===== src/rtl/axi_write_data_burst_if.sv =====
// rtl/axi_write_data_burst_if.sv - AXI3 write-data channel signal bundle
interface axi_write_data_burst_if #(
  parameter int DATA_WIDTH = 32,
  parameter int ID_WIDTH   = 4
) ();
  logic [ID_WIDTH-1:0]     WID;
  logic [DATA_WIDTH-1:0]   WDATA;
  logic [DATA_WIDTH/8-1:0] WSTRB;
  logic                    WLAST;
  logic                    WVALID;
  logic                    WREADY;

  modport master (
    output WID, WDATA, WSTRB, WLAST, WVALID,
    input  WREADY
  );

  modport slave (
    input  WID, WDATA, WSTRB, WLAST, WVALID,
    output WREADY
  );
endinterface


===== src/rtl/axi_write_data_burst.sv =====
// rtl/axi_write_data_burst.sv - AXI3 W-channel burst master with prefetch beat FIFO
module axi_write_data_burst #(
  parameter int DATA_WIDTH  = 32,
  parameter int ID_WIDTH    = 4,
  parameter int LEN_WIDTH   = 4,
  parameter int FIFO_DEPTH  = 4,
  parameter int STRB_ENABLE = 1
) (
  input  logic                          clk,
  input  logic                          resetn,
  input  logic                          go,
  input  logic [LEN_WIDTH-1:0]          burst_len,
  input  logic [ID_WIDTH-1:0]           transaction_id,
  input  logic [DATA_WIDTH-1:0]         data,
  input  logic [DATA_WIDTH/8-1:0]       strb,
  input  logic                          data_valid,
  output logic                          data_ready,
  output logic [$clog2(FIFO_DEPTH):0]   fifo_level,
  output logic                          done,
  output logic                          data_sent,
  output logic [LEN_WIDTH:0]            beat_count,
  axi_write_data_burst_if.master        w,
  output logic [1:0]                    current_state_out
);

  localparam int STRB_W = DATA_WIDTH / 8;
  localparam int AW     = $clog2(FIFO_DEPTH);
  localparam logic [AW:0]        DEPTH_L  = (AW+1)'(FIFO_DEPTH);
  localparam logic [AW:0]        PTR_ONE  = (AW+1)'(1);
  localparam logic [LEN_WIDTH:0] BEAT_ONE = (LEN_WIDTH+1)'(1);

  // Reject unsupported widths and depths when the design is elaborated
  generate
    if (!(DATA_WIDTH == 32 || DATA_WIDTH == 64 || DATA_WIDTH == 128 ||
          DATA_WIDTH == 256 || DATA_WIDTH == 512 || DATA_WIDTH == 1024)) begin : g_bad_data_width
      $error("axi_write_data_burst: DATA_WIDTH must be 32/64/128/256/512/1024");
    end
    if (FIFO_DEPTH < 2 || (FIFO_DEPTH & (FIFO_DEPTH - 1)) != 0) begin : g_bad_fifo_depth
      $error("axi_write_data_burst: FIFO_DEPTH must be a power of two >= 2");
    end
  endgenerate

  typedef enum logic [1:0] {
    S_IDLE     = 2'b00,
    S_RUN      = 2'b01,
    S_COMPLETE = 2'b10
  } state_t;

  state_t state, state_next;

  // Beat FIFO storage; pointers carry one extra bit so full and empty differ
  logic [DATA_WIDTH-1:0] data_mem [FIFO_DEPTH];
  logic [STRB_W-1:0]     strb_mem [FIFO_DEPTH];
  logic [AW:0]           wr_ptr, rd_ptr;
  logic [AW:0]           level;
  logic                  full, empty, push, pop;

  logic [ID_WIDTH-1:0]   wid_q;
  logic [LEN_WIDTH-1:0]  len_q;
  logic                  last_beat;

  assign level      = wr_ptr - rd_ptr;
  assign full       = (level == DEPTH_L);
  assign empty      = (level == '0);
  assign push       = data_valid && !full;
  assign pop        = w.WVALID && w.WREADY;
  assign data_ready = !full;
  assign fifo_level = level;
  assign data_sent  = pop;
  assign last_beat  = (beat_count == {1'b0, len_q});

  // Head of the FIFO drives the bus; zero when nothing is stored
  assign w.WID   = wid_q;
  assign w.WDATA = empty ? '0 : data_mem[rd_ptr[AW-1:0]];
  assign w.WSTRB = empty ? '0 : ((STRB_ENABLE != 0) ? strb_mem[rd_ptr[AW-1:0]] : '1);
  assign w.WLAST = w.WVALID && last_beat;

  // FIFO pointers advance on accepted pushes and on W handshakes
  always_ff @(posedge clk or negedge resetn) begin
    if (!resetn) begin
      wr_ptr <= '0;
      rd_ptr <= '0;
    end else begin
      if (push) wr_ptr <= wr_ptr + PTR_ONE;
      if (pop)  rd_ptr <= rd_ptr + PTR_ONE;
    end
  end

  // FIFO storage write; contents are don't-care until a push marks them valid
  always_ff @(posedge clk) begin
    if (push) begin
      data_mem[wr_ptr[AW-1:0]] <= data;
      strb_mem[wr_ptr[AW-1:0]] <= strb;
    end
  end

  // State register
  always_ff @(posedge clk or negedge resetn) begin
    if (!resetn) state <= S_IDLE;
    else         state <= state_next;
  end

  // Next-state: start on go, finish on the last handshake, rearm once go drops
  always_comb begin
    state_next = state;
    case (state)
      S_IDLE:     if (go) state_next = S_RUN;
      S_RUN:      if (pop && last_beat) state_next = S_COMPLETE;
      S_COMPLETE: if (!go) state_next = S_IDLE;
      default:    state_next = S_IDLE;
    endcase
  end

  // State decodes: WVALID only in RUN with a stored beat, done only in COMPLETE
  always_comb begin
    w.WVALID          = 1'b0;
    done              = 1'b0;
    current_state_out = state;
    case (state)
      S_RUN:      w.WVALID = !empty;
      S_COMPLETE: done     = 1'b1;
      default:    ;
    endcase
  end

  // Burst bookkeeping: latch ID/length at start, count beats, clear ID at the end
  always_ff @(posedge clk or negedge resetn) begin
    if (!resetn) begin
      wid_q      <= '0;
      len_q      <= '0;
      beat_count <= '0;
    end else begin
      case (state)
        S_IDLE: begin
          if (go) begin
            wid_q      <= transaction_id;
            len_q      <= burst_len;
            beat_count <= '0;
          end
        end
        S_RUN: begin
          if (pop) begin
            beat_count <= beat_count + BEAT_ONE;
            if (last_beat) wid_q <= '0;
          end
        end
        default: ;
      endcase
    end
  end

endmodule


===== src/flat_wrapper.sv =====
// flat-port wrapper written by rule: the top's interface ports become plain ports
module axi_write_data_burst_flat 
#(
  parameter int DATA_WIDTH  = 32,
  parameter int ID_WIDTH    = 4,
  parameter int LEN_WIDTH   = 4,
  parameter int FIFO_DEPTH  = 4,
  parameter int STRB_ENABLE = 1
)
  (clk, resetn, go, burst_len, transaction_id, data, strb, data_valid, data_ready, fifo_level, done, data_sent, beat_count, current_state_out, w_WID, w_WDATA, w_WSTRB, w_WLAST, w_WVALID, w_WREADY);
  axi_write_data_burst_if #(.DATA_WIDTH(DATA_WIDTH), .ID_WIDTH(ID_WIDTH)) w_i ();
  input  logic clk;
  input  logic resetn;
  input  logic go;
  input  logic [LEN_WIDTH-1:0] burst_len;
  input  logic [ID_WIDTH-1:0] transaction_id;
  input  logic [DATA_WIDTH-1:0] data;
  input  logic [DATA_WIDTH/8-1:0] strb;
  input  logic data_valid;
  output logic data_ready;
  output logic [$clog2(FIFO_DEPTH):0] fifo_level;
  output logic done;
  output logic data_sent;
  output logic [LEN_WIDTH:0] beat_count;
  output logic [1:0] current_state_out;
  output wire logic [$bits(w_i.WID)-1:0] w_WID;
  output wire logic [$bits(w_i.WDATA)-1:0] w_WDATA;
  output wire logic [$bits(w_i.WSTRB)-1:0] w_WSTRB;
  output wire logic [$bits(w_i.WLAST)-1:0] w_WLAST;
  output wire logic [$bits(w_i.WVALID)-1:0] w_WVALID;
  input wire logic [$bits(w_i.WREADY)-1:0] w_WREADY;
  assign w_WID = w_i.WID;
  assign w_WDATA = w_i.WDATA;
  assign w_WSTRB = w_i.WSTRB;
  assign w_WLAST = w_i.WLAST;
  assign w_WVALID = w_i.WVALID;
  assign w_i.WREADY = w_WREADY;
  axi_write_data_burst #(.DATA_WIDTH(DATA_WIDTH), .ID_WIDTH(ID_WIDTH), .LEN_WIDTH(LEN_WIDTH), .FIFO_DEPTH(FIFO_DEPTH), .STRB_ENABLE(STRB_ENABLE)) u_core (.clk(clk), .resetn(resetn), .go(go), .burst_len(burst_len), .transaction_id(transaction_id), .data(data), .strb(strb), .data_valid(data_valid), .data_ready(data_ready), .fifo_level(fifo_level), .done(done), .data_sent(data_sent), .beat_count(beat_count), .w(w_i), .current_state_out(current_state_out));
endmodule

===== config.mk =====
export PLATFORM = ihp-sg13g2
export DESIGN_NAME = axi_write_data_burst_flat
export DESIGN_NICKNAME = d
export VERILOG_FILES = /design/src/rtl/axi_write_data_burst_if.sv /design/src/rtl/axi_write_data_burst.sv /design/src/flat_wrapper.sv
export SDC_FILE = /design/constraint.sdc
export NUM_CORES = 1
export LEC_CHECK = 0
export BUFFER_PORTS_ARGS = -buffer_cell sg13g2_buf_4
export CORE_ASPECT_RATIO = 2
export CORE_MARGIN = 24
export CORE_UTILIZATION = 45
export DETAILED_ROUTE_END_ITERATION = 12
export GPL_ROUTABILITY_DRIVEN = 0
export PLACE_DENSITY_LB_ADDON = 0.05
export SETUP_SLACK_MARGIN = 0.1
export SYNTH_ARGS = -nofsm -noshare
export SYNTH_HDL_FRONTEND = slang
export SYNTH_SLANG_ARGS = --single-unit

===== constraint.sdc =====
create_clock -name clk -period 2.85 [get_ports clk]
set_input_delay 0.57 -clock clk [delete_from_list [all_inputs] [get_ports clk]]
set_output_delay 0.57 -clock clk [all_outputs]
set_load 0.02 [all_outputs]

==> run summary, run 1 <==
The maximum fanout along the worst path came out at 8. The run finished, with violations left. The final period utilization is 82.1%. The detailed placement HPWL is 20.5 mm. In the layout the commonest cells are sg13g2_dfrbpq_1 (165), sg13g2_mux2_1 (149), sg13g2_tiehi (144). The worst clock skew on the final layout came out at 0.00547 ns. After layout, the worst setup slack is 0.510 ns. The fraction of final layout cells sized beyond drive strength 1 came out at 19.1%. Based on the critical path, the design can be clocked at up to 427 MHz. The Metal4 track utilization from global routing is 0%. After clock tree synthesis, the clock-pin slew on the worst setup and hold paths is 0.03 ns. The TritonCTS sink count is 165. The floorplan step defined a core boundary enclosing 31500 µm². The final max-slew violation count was 0. Buffers inserted to repair hold after CTS numbered 0. The antenna diode count came out at 0. After global routing, the most crowded layer is Metal2.

Power spread over the standard cell area amounts to 671 nW/µm². The placement row count is 66. Across the VDD grid, the largest voltage drop is 8.63 mV. The via count of the first global-routing pass is 5423. TritonCTS created 49 clock buffers.

Net switching is 25.7% of the power. The required time of the worst setup path is 2.28 ns. The global route total overflow is 0.

The analysis attributes to net switching a power of 3.09 mW. The I/O pin count is 104. The Metal2 routing resource usage after global routing came out at 17.9%.

The insertion delay of the later-clocked pin in the worst-skew pair came out at 0.37 ns. The headroom to the max-slew limit came out at 78.3%. The endpoint arrival time on the critical path is 1.77 ns.

The total routing resource utilization after global routing came out at 6.91%. The proportion of power drawn by the clock network came out at 20.2%. The category of the critical setup timing path is reg -> out. Setup repair after global routing left no endpoint under its margin. The number of antenna-violating nets in the routed design came out at 0. The tool flagged a number of max-cap violations equal to 0. The number of antenna violations at the first check in global routing came out at 0. Before CTS, the worst setup slack after placement is 0.856 ns. The final number of hold-violating endpoints came to 0. Synthesis handed over a netlist of 533 instances. The area enclosed by the die boundary is 52500 µm². The count of port buffers added during placement came out at 103. The actual transition at the worst max-transition pin came out at 0.545 ns. The worst setup path is captured at a primary output. The final layout net count is 885. The first TritonRoute pass finished after 4 iterations.

The first-iteration detailed-routing DRC count is 145. The post-route setup TNS came out at 0 ns. The static leakage power came out at 990 nW. Setup violations remaining at the end of the flow were counted as 0. The area growth from synthesis to final layout came out at 24.7%. The mean number of vias per cell came out at 5.77.

The tree is rooted in a sg13g2_buf_8. The first global-routing pass estimated 40.4 mm of wire. The total number of vias is 4839. The count of cells resized by post-cts repair came out at 0. The Metal3 track utilization from global routing came out at 10.5%. The number of buffers inserted by post-CTS setup repair came out at 0. The post-synthesis cell type count is 29. For this run, the leading register cell type out of synthesis is sg13g2_dfrbpq_1. STA classifies the critical path startpoint as a flip-flop. The width of the die is 174 µm. The H-tree depth is 5. The vertical die dimension is 301 µm. The min-delay analysis places its worst path in the category reg -> reg. The inserted tap cell count is 0. The count of warnings emitted by yosys came out at 1. The post-synthesis sequential element count came out at 165. The maximum number of pins on one net before global-route repair is 17.

The final routed DRC violation total came out at 0. The initial core utilization is 45.7%. The proportion of power drawn by combinational gates came out at 36.6%. The cell internal power dissipation is 8.93 mW.

The clock period minus final worst setup slack is 2.34 ns. The proportion of synthesized chip area in sequential cells came out at 56.2%. Of the total power, registers draw 43.2%. The max-fanout violation count came out at 1. After detailed routing, the average wire length per cell comes to 31.5 µm. The sum of routed wire length over all layers came out at 26.5 mm. The CTS tree is built. The checks that failed: max-fanout violations. The post-synthesis instance area came out at 14400 µm². The maximum number of buffers from clock root to sink came out at 3.

The library cell used most frequently in the layout, excluding fill and tap cells, is sg13g2_dfrbpq_1. The per-instance average area after synthesis came out at 27.0 µm².
==> cells in the mapped netlist, types with 3 or more instances <==
| cell type | n | area [µm²] |
|---|---|---|
| sg13g2_a21oi_1 | 6 | 54.4 |
| sg13g2_and2_1 | 39 | 354 |
| sg13g2_buf_1 | 14 | 102 |
| sg13g2_buf_16 | 12 | 544 |
| sg13g2_buf_2 | 6 | 54.4 |
| sg13g2_buf_4 | 4 | 58.1 |
| sg13g2_buf_8 | 5 | 118 |
| sg13g2_dfrbpq_1 | 165 | 8080 |
| sg13g2_inv_1 | 12 | 65.3 |
| sg13g2_mux2_1 | 149 | 2700 |
| sg13g2_mux4_1 | 36 | 1370 |
| sg13g2_nand2_1 | 9 | 65.3 |
| sg13g2_nand2b_1 | 4 | 36.3 |
| sg13g2_nand3_1 | 12 | 109 |
| sg13g2_nand4_1 | 6 | 65.3 |
| sg13g2_nor2_1 | 9 | 65.3 |
| sg13g2_nor2b_1 | 3 | 27.2 |
| sg13g2_o21ai_1 | 12 | 109 |
| sg13g2_xnor2_1 | 14 | 203 |
| sg13g2_xor2_1 | 3 | 43.5 |
==> per-layer routing <==
layer / routed length [µm] / part of all wire (%) / up-vias
Metal5: 0 / 0 / -
Metal4: 204 / 0.77 / 0
Metal3: 11300 / 43 / 45
Metal2: 14900 / 56 / 2235
Metal1: - / - / 2559
==> final timing paths <==
kind                                                   start                                to  slack (ns)  cells past startpoint
worst max-delay path            u_core.rd_ptr[0]$_DFFE_PN0P_                        w_WSTRB[3]        0.51                      5
worst min-delay path            u_core.rd_ptr[2]$_DFFE_PN0P_      u_core.rd_ptr[2]$_DFFE_PN0P_        0.31                      1
worst max register to register  u_core.rd_ptr[2]$_DFFE_PN0P_  u_core.data_mem[1][22]$_DFFE_PP_        1.00                      6
worst min register to register  u_core.rd_ptr[2]$_DFFE_PN0P_      u_core.rd_ptr[2]$_DFFE_PN0P_        0.31                      1
max in group asynchronous                             resetn       u_core.len_q[1]$_DFFE_PN0P_        2.13                      2
min in group asynchronous                             resetn       u_core.w.WID[3]$_DFFE_PN0P_        0.42                      1
==> through the flow <==
stage | total power, mW | area [µm²] | instances | utilization (%) | hold WS, ns
after CTS | 12.2 | 17900 | 839 | 56.9 | 0.312
after floorplan | 8.26 | 15400 | 676 | - | 0.286
after global routing | 12.6 | 17900 | 839 | 56.9 | 0.324
after detailed placement | 9.72 | 16400 | 785 | 52.1 | 0.304
after global placement | 9.64 | 16400 | 785 | 52.1 | 0.298
final | 12.0 | 17900 | 839 | 56.9 | 0.313
==> critical path, cell delays in order, from the launching register on <==
cell and delay, ns:
sg13g2_dfrbpq_1 0.19, sg13g2_buf_1 0.31, sg13g2_buf_1 0.40, sg13g2_mux4_1 0.33, sg13g2_and2_1 0.09, sg13g2_buf_4 0.09
==> registers in the layout, indices dropped and copies added (netlist names) <==
| name | flops |
|---|---|
| u_core.beat_count | 5 |
| u_core.len_q | 4 |
| u_core.rd_ptr | 3 |
| u_core.strb_mem | 16 |
| u_core.data_mem | 128 |
| u_core.w.WID | 4 |
| u_core.current_state_out | 2 |
| u_core.wr_ptr | 3 |
==> kinds of logic after synthesis <==
family / after synthesis / share of synthesized area, %
AOI/OAI and AO/OA: 24 / 1.66
xor gates and xnor gates: 17 / 1.72
buffers and inverters: 53 / 6.55
DFF: 165 / 56.2
muxes: 185 / 28.3
other: 1 / 0.0505
and+or+nand+nor: 88 / 5.49
==> final cells by class <==
cell class | instances | area, µm²
clock inverter | 5 | 27.2
inverter | 12 | 65.3
fill | 1603 | 13600
sequential | 165 | 8080
tie | 144 | 1050
multi-input combinational | 314 | 5350
clock buffer | 49 | 1500
timing repair buffer | 150 | 1860
==> power groups by stage <==
stage	clock, mW	combinational [mW]	sequential (mW)
4_1_cts	2.45	4.50	5.22
5_1_grt	2.56	4.77	5.31
2_1_floorplan	0	3.21	5.05
3_3_place_gp	0	4.43	5.21
3_5_place_dp	0	4.47	5.24
6_report	2.42	4.40	5.20
Power figures use the tool's default switching activity.
==> run 2: changes to the inputs <==
--- a/config.mk
+++ b/config.mk
@@ -5,6 +5,7 @@
 export SDC_FILE = /design/constraint.sdc
 export NUM_CORES = 1
 export LEC_CHECK = 0
+export ABC_AREA = 1
 export BUFFER_PORTS_ARGS = -buffer_cell sg13g2_buf_4
 export CORE_ASPECT_RATIO = 2
 export CORE_MARGIN = 24
==> constraint.sdc (replaced) <==
create_clock -name clk -period 2.2 [get_ports clk]
set_input_delay 0.44 -clock clk [delete_from_list [all_inputs] [get_ports clk]]
set_output_delay 0.44 -clock clk [all_outputs]
set_load 0.02 [all_outputs]
==> run 2 against run 1 <==
Effect of this change:
- sequential power up 25%
- largest power group unchanged
- critical path type unchanged
- critical path depth up 3
- clock power up 31%
- routed wire length up 8.6%
- final cell count up 41%
- sequential cell count unchanged
- the run still ends with max-fanout violations unresolved
- highest routed layer unchanged
- synthesized cell count up 58%
- die area up 5.0%
==> run summary, run 2 <==
The number of antenna-violating nets in the routed design is 0. The count of port buffers added during placement is 103. The completed layout was analyzed and its total power is 15.0 mW.

The clock buffer count from CTS came out at 49. The sum of routed wire length over all layers came out at 28.7 mm. The final layout net count came out at 1227.

The worst clock skew on the final layout came out at 0.00806 ns. The final routed DRC violation total came out at 0. The wire-length estimate of the detail-placed layout is 22.6 mm.

The area enclosed by the die boundary is 55100 µm². The mean number of vias per cell came out at 5.35. Setup repair after global routing could not meet its margin everywhere. For the pin with the worst max-slew slack, the measured transition is 0.417 ns. The worst hold path begins at transaction_id[0]. The portion of synthesized area spent on multiplexers is 0.356%.

The number of antenna diodes in the final layout is 0. The total area inside the core boundary comes to 33400 µm². The worst setup path is launched from a flip-flop.

The flow ran to the end, but the final reports show violations. The top cell types in the final layout, fill and taps aside, are sg13g2_dfrbpq_1 (161), sg13g2_tiehi (144), sg13g2_o21ai_1 (120). The path with the worst hold slack has its endpoint at u_core.w.WID[0]$_DFFE_PN0P_.

The global route total overflow is 0. The final number of hold-violating endpoints came out at 0. The endpoint of the worst register-to-register path is u_core.data_mem[3][24]$_DFFE_PP_.

The maximum number of buffers from clock root to sink is 3. The clock root buffer is sg13g2_buf_8. Of the synthesized area, sequential elements account for 52.8%. In the synthesized netlist the dominant register cell turns out to be sg13g2_dfrbpq_1.

The required time of the worst setup path came out at 1.76 ns. The TritonCTS sink count is 165. Summed over all instances, the cell type with the most area after synthesis is sg13g2_dfrbpq_1. The register with the most flip-flops in the layout has 128 of them. The worst hold path was traced through 3 stages.

The max capacitance violation total is 0. The post-synthesis cell type count came out at 30. The cell family contributing the most delay on the critical path is buffers and inverters. The area growth from synthesis to final layout came out at 22.2%. Counting the fill cells in the layout gives 1905. The Metal2 routing resource usage after global routing came out at 19.3%. The worst hold path belongs to the class in -> reg. In the post-synthesis netlist, the biggest area contributors are sg13g2_dfrbpq_1 (53%), sg13g2_o21ai_1 (7.1%), sg13g2_buf_16 (6.5%). Summing the areas of all compound-gate instances in the mapped netlist gives 19.2% of the synthesized area. On the critical path, the stage with the largest delay is an instance of sg13g2_dfrbpq_2.

The via count of the first global-routing pass is 6705. Leaving out fill and tap cells, the most frequent cell in the layout is sg13g2_dfrbpq_1. Data arrives at the worst endpoint at 1.51 ns. sg13g2_dfrbpq_1 is the most common cell in the netlist. The max-fanout violation count came to 1.

The total routing resource utilization after global routing is 7.21%. Including well taps, the total number of placed cells is 1122. Across the VDD grid, the largest voltage drop is 8.73 mV.

The global routing's busiest layer is Metal2. The static leakage power came out at 1030 nW. The maximum number of pins on one net before global-route repair came out at 17. The critical path is of the reg -> out type. The number of buffer and inverter instances along the worst setup path came out at 4. Counting instances in the post-synthesis netlist gives the leading cell types as sg13g2_dfrbpq_1 (165), sg13g2_o21ai_1 (120), sg13g2_nor2_1 (93). The CTS tree is built. The flow inserted 0 tap cells. The H-tree generated during clock tree synthesis spans 5 levels. The post-synthesis sequential element count came out at 165. The count of warnings emitted by yosys is 1. The number of cells produced by synthesis is 844. The Metal3 track utilization from global routing is 10.5%. After clock tree synthesis, the clock-pin slew on the worst setup and hold paths is 0.03 ns.

In this run the register-to-register setup slack is 0.52 ns. The first-iteration detailed-routing DRC count came out at 331. The maximum fanout along the worst path came out at 8. For this run, the slowest stage of the critical path takes 0.22 ns.

The worst register-to-register path has a depth of 13. The fraction of final layout cells sized beyond drive strength 1 came out at 26.5%. The filler-free cell count of the finished design came out at 1181. The largest family of logic cells by synthesized area is compound AO/OA/AOI/OAI gates. For this configuration, the core starts out at a cell density of 45.8%. The top-area cell type share of the netlist area came out at 52.8%. Dividing the final minimum period by the clock period gives 88.7%. For this run, the detailed router's first-pass iteration total came to 4.

The final max-slew violation count came to 0. The number of antenna violations at the first check in global routing was 0. The achievable clock frequency came out at 513 MHz. The share of the synthesized netlist area taken by xor and xnor gates is 0.948%. Measured against its own limit, the worst slew margin works out to 83.3%. The insertion delay of the later-clocked pin in the worst-skew pair came out at 0.37 ns. The clock period minus final worst setup slack came out at 1.95 ns.

The placement row count came out at 68. The post-route setup TNS came out at 0 ns. The final-report setup violation count came out at 0. The kind of end point of the critical path is a primary output.

The cell that appears most often on the critical path is sg13g2_buf_1. Measured along the x axis, the die boundary spans 178 µm. The first-pass GRT wire length is 44.6 mm. The simple-gate share of the synthesized area is 13.4%.

The number of buffers inserted for hold repair after clock tree synthesis came out at 0. The post-synthesis instance area is 15300 µm². Dividing total power by cell area gives a power density of 800 nW/µm². The mean routed wirelength per cell is 24.3 µm. A synthesized cell averages 18.1 µm². Across all layers, the routed design uses 6316 vias.

The Metal4 track utilization from global routing came out at 0%. The critical path goes through buf_1, buf_1, buf_2, o21ai_1, a21oi_1, a221oi_1, nor2_1, buf_4. The worst register-to-register path begins at u_core.rd_ptr[0]$_DFFE_PN0P_.

The checks that failed: max-fanout violations. During I/O placement, the number of pins put on the boundary was 104. The vertical die dimension came out at 309 µm.
run 2: report_power, final:
part	internal (mW)	switching [mW]
Sequential	5.98	0.497
Clock	2.16	0.994
Combinational	2.25	3.08
Total	10.4	4.57
run 2: worst max-delay path by stage:
stage | from | to | slack (ns) | depth (start not counted)
2_1_floorplan | u_core.wr_ptr[0]$_DFFE_PN0P_ | w_WDATA[10] | 0.68 | 8
5_1_grt | u_core.rd_ptr[0]$_DFFE_PN0P_ | w_WDATA[22] | 0.1 | 8
3_3_place_gp | u_core.rd_ptr[0]$_DFFE_PN0P_ | u_core.data_mem[3][24]$_DFFE_PP_ | 0.39 | 13
3_5_place_dp | u_core.rd_ptr[0]$_DFFE_PN0P_ | u_core.data_mem[3][22]$_DFFE_PP_ | 0.39 | 13
6_report | u_core.rd_ptr[0]$_DFFE_PN0P_ | w_WDATA[22] | 0.25 | 8
4_1_cts | u_core.rd_ptr[0]$_DFFE_PN0P_ | w_WSTRB[3] | 0.11 | 10
run 2: area by class of cell:
class / instances / area, µm² / share of cell area (%)
tie: 144 / 1050 / 5.59
clock inverter: 5 / 27.2 / 0.145
clock buffer: 49 / 1500 / 8.04
timing repair buffer: 200 / 2320 / 12.4
multi-input combinational: 527 / 5190 / 27.8
sequential: 165 / 8090 / 43.2
inverter: 91 / 524 / 2.80
run 2: stage by stage:
step | setup WS [ns] | util, % | hold WS [ns] | cell area [µm²]
floorplan | 0.676 | - | 0.264 | 16300
global placement | 0.387 | 51.0 | 0.274 | 17100
detailed placement | 0.386 | 51.0 | 0.277 | 17100
CTS | 0.110 | 55.7 | 0.212 | 18600
global route | 0.0988 | 55.9 | 0.206 | 18700
finish | 0.249 | 55.9 | 0.241 | 18700
run 2: timing repair:
item | 4_1_cts | 5_1_grt
setup buffers | 1 | 4
resized for setup | 11 | 19
endpoints found under the setup margin | 32 | 33
pin swaps | 1 | 3
cloned | 0 | 0
run 2: logic make-up (layout without fill, tap and decap cells):
family                    after synthesis  in the layout
AOI/OAI and AO/OA                     266            266
xor gates and xnor gates               10             10
buffers and inverters                 151            345
DFF                                   165            165
muxes                                   3              3
other                                   1            144
and+or+nand+nor                       248            248
run 2: worst min-delay path, cell delays in order:
cell	delay, ns
sg13g2_buf_4	0.06
sg13g2_nand3_1	0.04
sg13g2_nand2_1	0.04
run 2: per-layer routing:
layer   share of wire (%)  routed length [µm]
Metal2                 58               16500
Metal3                 41               11900
Metal4                1.2                 336
Metal5                  0                   0
==> run 3: changes to the inputs <==
--- a/config.mk
+++ b/config.mk
@@ -5,7 +5,7 @@
 export SDC_FILE = /design/constraint.sdc
 export NUM_CORES = 1
 export LEC_CHECK = 0
-export ABC_AREA = 1
+export ABC_AREA = 0
 export BUFFER_PORTS_ARGS = -buffer_cell sg13g2_buf_4
 export CORE_ASPECT_RATIO = 2
 export CORE_MARGIN = 24
==> run 3 against run 2 <==
Effect of this change:
- the run still ends with max-fanout violations unresolved
- worst hold slack better by 0.023 ns
- non-clock buffer count down 43
- utilization up 1.2 points
- sequential cell count unchanged
- critical path depth down 3
- setup slack worse by 0.011 ns
- final area down 3.8%
- clock power about the same
- largest power group unchanged
==> run summary, run 3 (same netlist as run 1, synthesis figures left out) <==
The flow ran to the end, but the final reports show violations. The final reports fail on max-fanout violations. The total Metal4 wirelength after detailed routing is 260 µm. The max-fanout violation count is 1. The number of buffer and inverter instances along the worst setup path came out at 3. The initial core utilization is 45.7%.

The detailed placement HPWL is 20.9 mm. The antenna diode count came out at 0. Setup repair after global routing left no endpoint under its margin. The sum of routed wire length over all layers is 26.9 mm. The I/O pin count is 104.

The core outline area came out at 31500 µm². The max capacitance violation total came out at 0. At the worst endpoint, the required time is 1.76 ns. The number of buffers inserted for hold repair after clock tree synthesis came out at 0. The number of antenna violations at the first check in global routing is 0. The H-tree depth came out at 5. The vertical die dimension came out at 301 µm. The TritonCTS sink count is 165. TritonCTS built the clock tree.

The final-layout worst hold slack is 0.265 ns. Traced cell by cell, the critical path runs through buf_2, buf_1, mux4_1, and2_1, buf_4. Entering global routing, the biggest net connects 17 pins.

The clock buffer count from CTS is 49. At the end of the flow, the number of nets in the layout was 892. The path class of the lowest-slack min-delay path is in -> reg. The inserted tap cell count came out at 0. The insertion delay of the later-clocked pin in the worst-skew pair is 0.37 ns. Compared with the post-synthesis result, the final layout area differs by 25.1%. The setup path with the least slack is of type reg -> out.

Buffers placed on the I/O ports in this run total 103. The total Metal3 wirelength after detailed routing came out at 11.2 mm. The area enclosed by the die boundary is 52500 µm². The total routing resource utilization after global routing came out at 7.04%. Total power for the finished layout comes to 15.7 mW.

Setup violations remaining at the end of the flow were counted as 0. The static leakage power came out at 976 nW. The stage delay of the slowest cell on the critical path came out at 0.29 ns.

The worst clock skew on the final layout came out at 0.00874 ns. The clock period minus final worst setup slack came out at 1.96 ns. The detailed router finished its first iteration with 194 violations. The clock-pin slew on the worst setup and hold paths is 0.03 ns. The maximum number of buffers from clock root to sink is 3.

The final routed DRC violation total came out at 0. The first-pass GRT wire length came out at 41.2 mm. The library cell used most frequently in the layout, excluding fill and tap cells, is sg13g2_dfrbpq_1. The largest individual stage delay along the critical path comes from the cell sg13g2_mux4_1. The number of flip-flops in the largest register came out at 128. The fraction of final layout cells sized beyond drive strength 1 came out at 19.3%. The width of the die came out at 174 µm. The post-route setup TNS came out at 0 ns. Static timing analysis puts the maximum clock frequency at 510 MHz. The worst voltage drop across the vdd grid is 22.0 mV.

The endpoint arrival time on the critical path is 1.52 ns. Dividing the final minimum period by the clock period gives 89.2%. In this run the core area contains 66 standard-cell rows. STA classifies the critical path endpoint as a primary output. The number of antenna-violating nets in the routed design is 0.

For this run, the share of the core covered by cells in the final layout is 57.1%. The setup slack on the worst flop-to-flop path is 0.44 ns. The total number of vias came out at 4833. The clock root buffer is sg13g2_buf_8. For this run the aggregate overflow at the end of global routing stands at 0. At the pin with the least slew margin, the transition time is 0.613 ns. The type of element launching the critical path is a flip-flop. The first-pass detailed-route iteration total came out at 4.

The final number of hold-violating endpoints is 0. The final max-slew violation count is 0. The largest delay contributor family on the critical path is buffers and inverters. The post-route Metal2 wirelength is 15.4 mm. The mean routed wirelength per cell is 31.8 µm. The filler cells instantiated in the layout total 1647. The maximum fanout along the worst path is 7. The total power per unit cell area is 870 nW/µm². The headroom to the max-slew limit came out at 75.6%. The mean number of vias per cell came out at 5.71. In this run the top signal layer used is Metal4. The via count of the first global-routing pass is 5418. The top cell types in the final layout, fill and taps aside, are sg13g2_dfrbpq_1 (164), sg13g2_mux2_1 (149), sg13g2_tiehi (144).
## run 3: routing by layer
| layer | up-vias | global-route usage [%] |
|---|---|---|
| Metal1 | 2583 | - |
| Metal2 | 2204 | 18.9 |
| Metal3 | 46 | 10.2 |
| Metal4 | 0 | 0 |
| Metal5 | - | 0 |
## run 3: per-stage QoR
stage / worst slack, ns / instances / area (µm²)
after floorplan: 0.749 / 676 / 15400
after global placement: 0.455 / 789 / 16400
after detailed placement: 0.369 / 789 / 16400
after CTS: 0.0604 / 846 / 18000
after global routing: 0.128 / 846 / 18000
final: 0.238 / 846 / 18000
## run 3: cell type report
cell class | count | area (µm²) | share of cell area [%]
repair buffers | 157 | 1910 | 10.6
flip-flops and latches | 165 | 8080 | 44.9
clock inverters | 5 | 27.2 | 0.151
multi-input cells | 314 | 5360 | 29.8
inverters | 12 | 65.3 | 0.363
tie cells | 144 | 1050 | 5.81
clock buffers | 49 | 1500 | 8.36
## run 3: power by group
part,switching [mW],total [mW],internal [mW]
combinational,2.48,5.78,3.30
sequential,0.591,6.73,6.14
clock,0.981,3.14,2.16
## run 3: worst paths after layout
path,from,to,cells past startpoint
setup / recovery,u_core.rd_ptr[0]$_DFFE_PN0P_,w_WDATA[29],5
hold / removal,burst_len[3],u_core.len_q[3]$_DFFE_PN0P_,2
setup reg to reg,u_core.wr_ptr[0]$_DFFE_PN0P_,u_core.data_mem[2][4]$_DFFE_PP_,5
hold reg to reg,u_core.wr_ptr[2]$_DFFE_PN0P_,u_core.wr_ptr[2]$_DFFE_PN0P_,1
max in group asynchronous,resetn,u_core.len_q[1]$_DFFE_PN0P_,3
min in group asynchronous,resetn,u_core.w.WID[1]$_DFFE_PN0P_,1
## run 3: what timing repair did
item,4_1_cts,5_1_grt
setup buffers,3,0
endpoints found under the setup margin,30,28
resized for setup,2,5
pin swaps,1,0
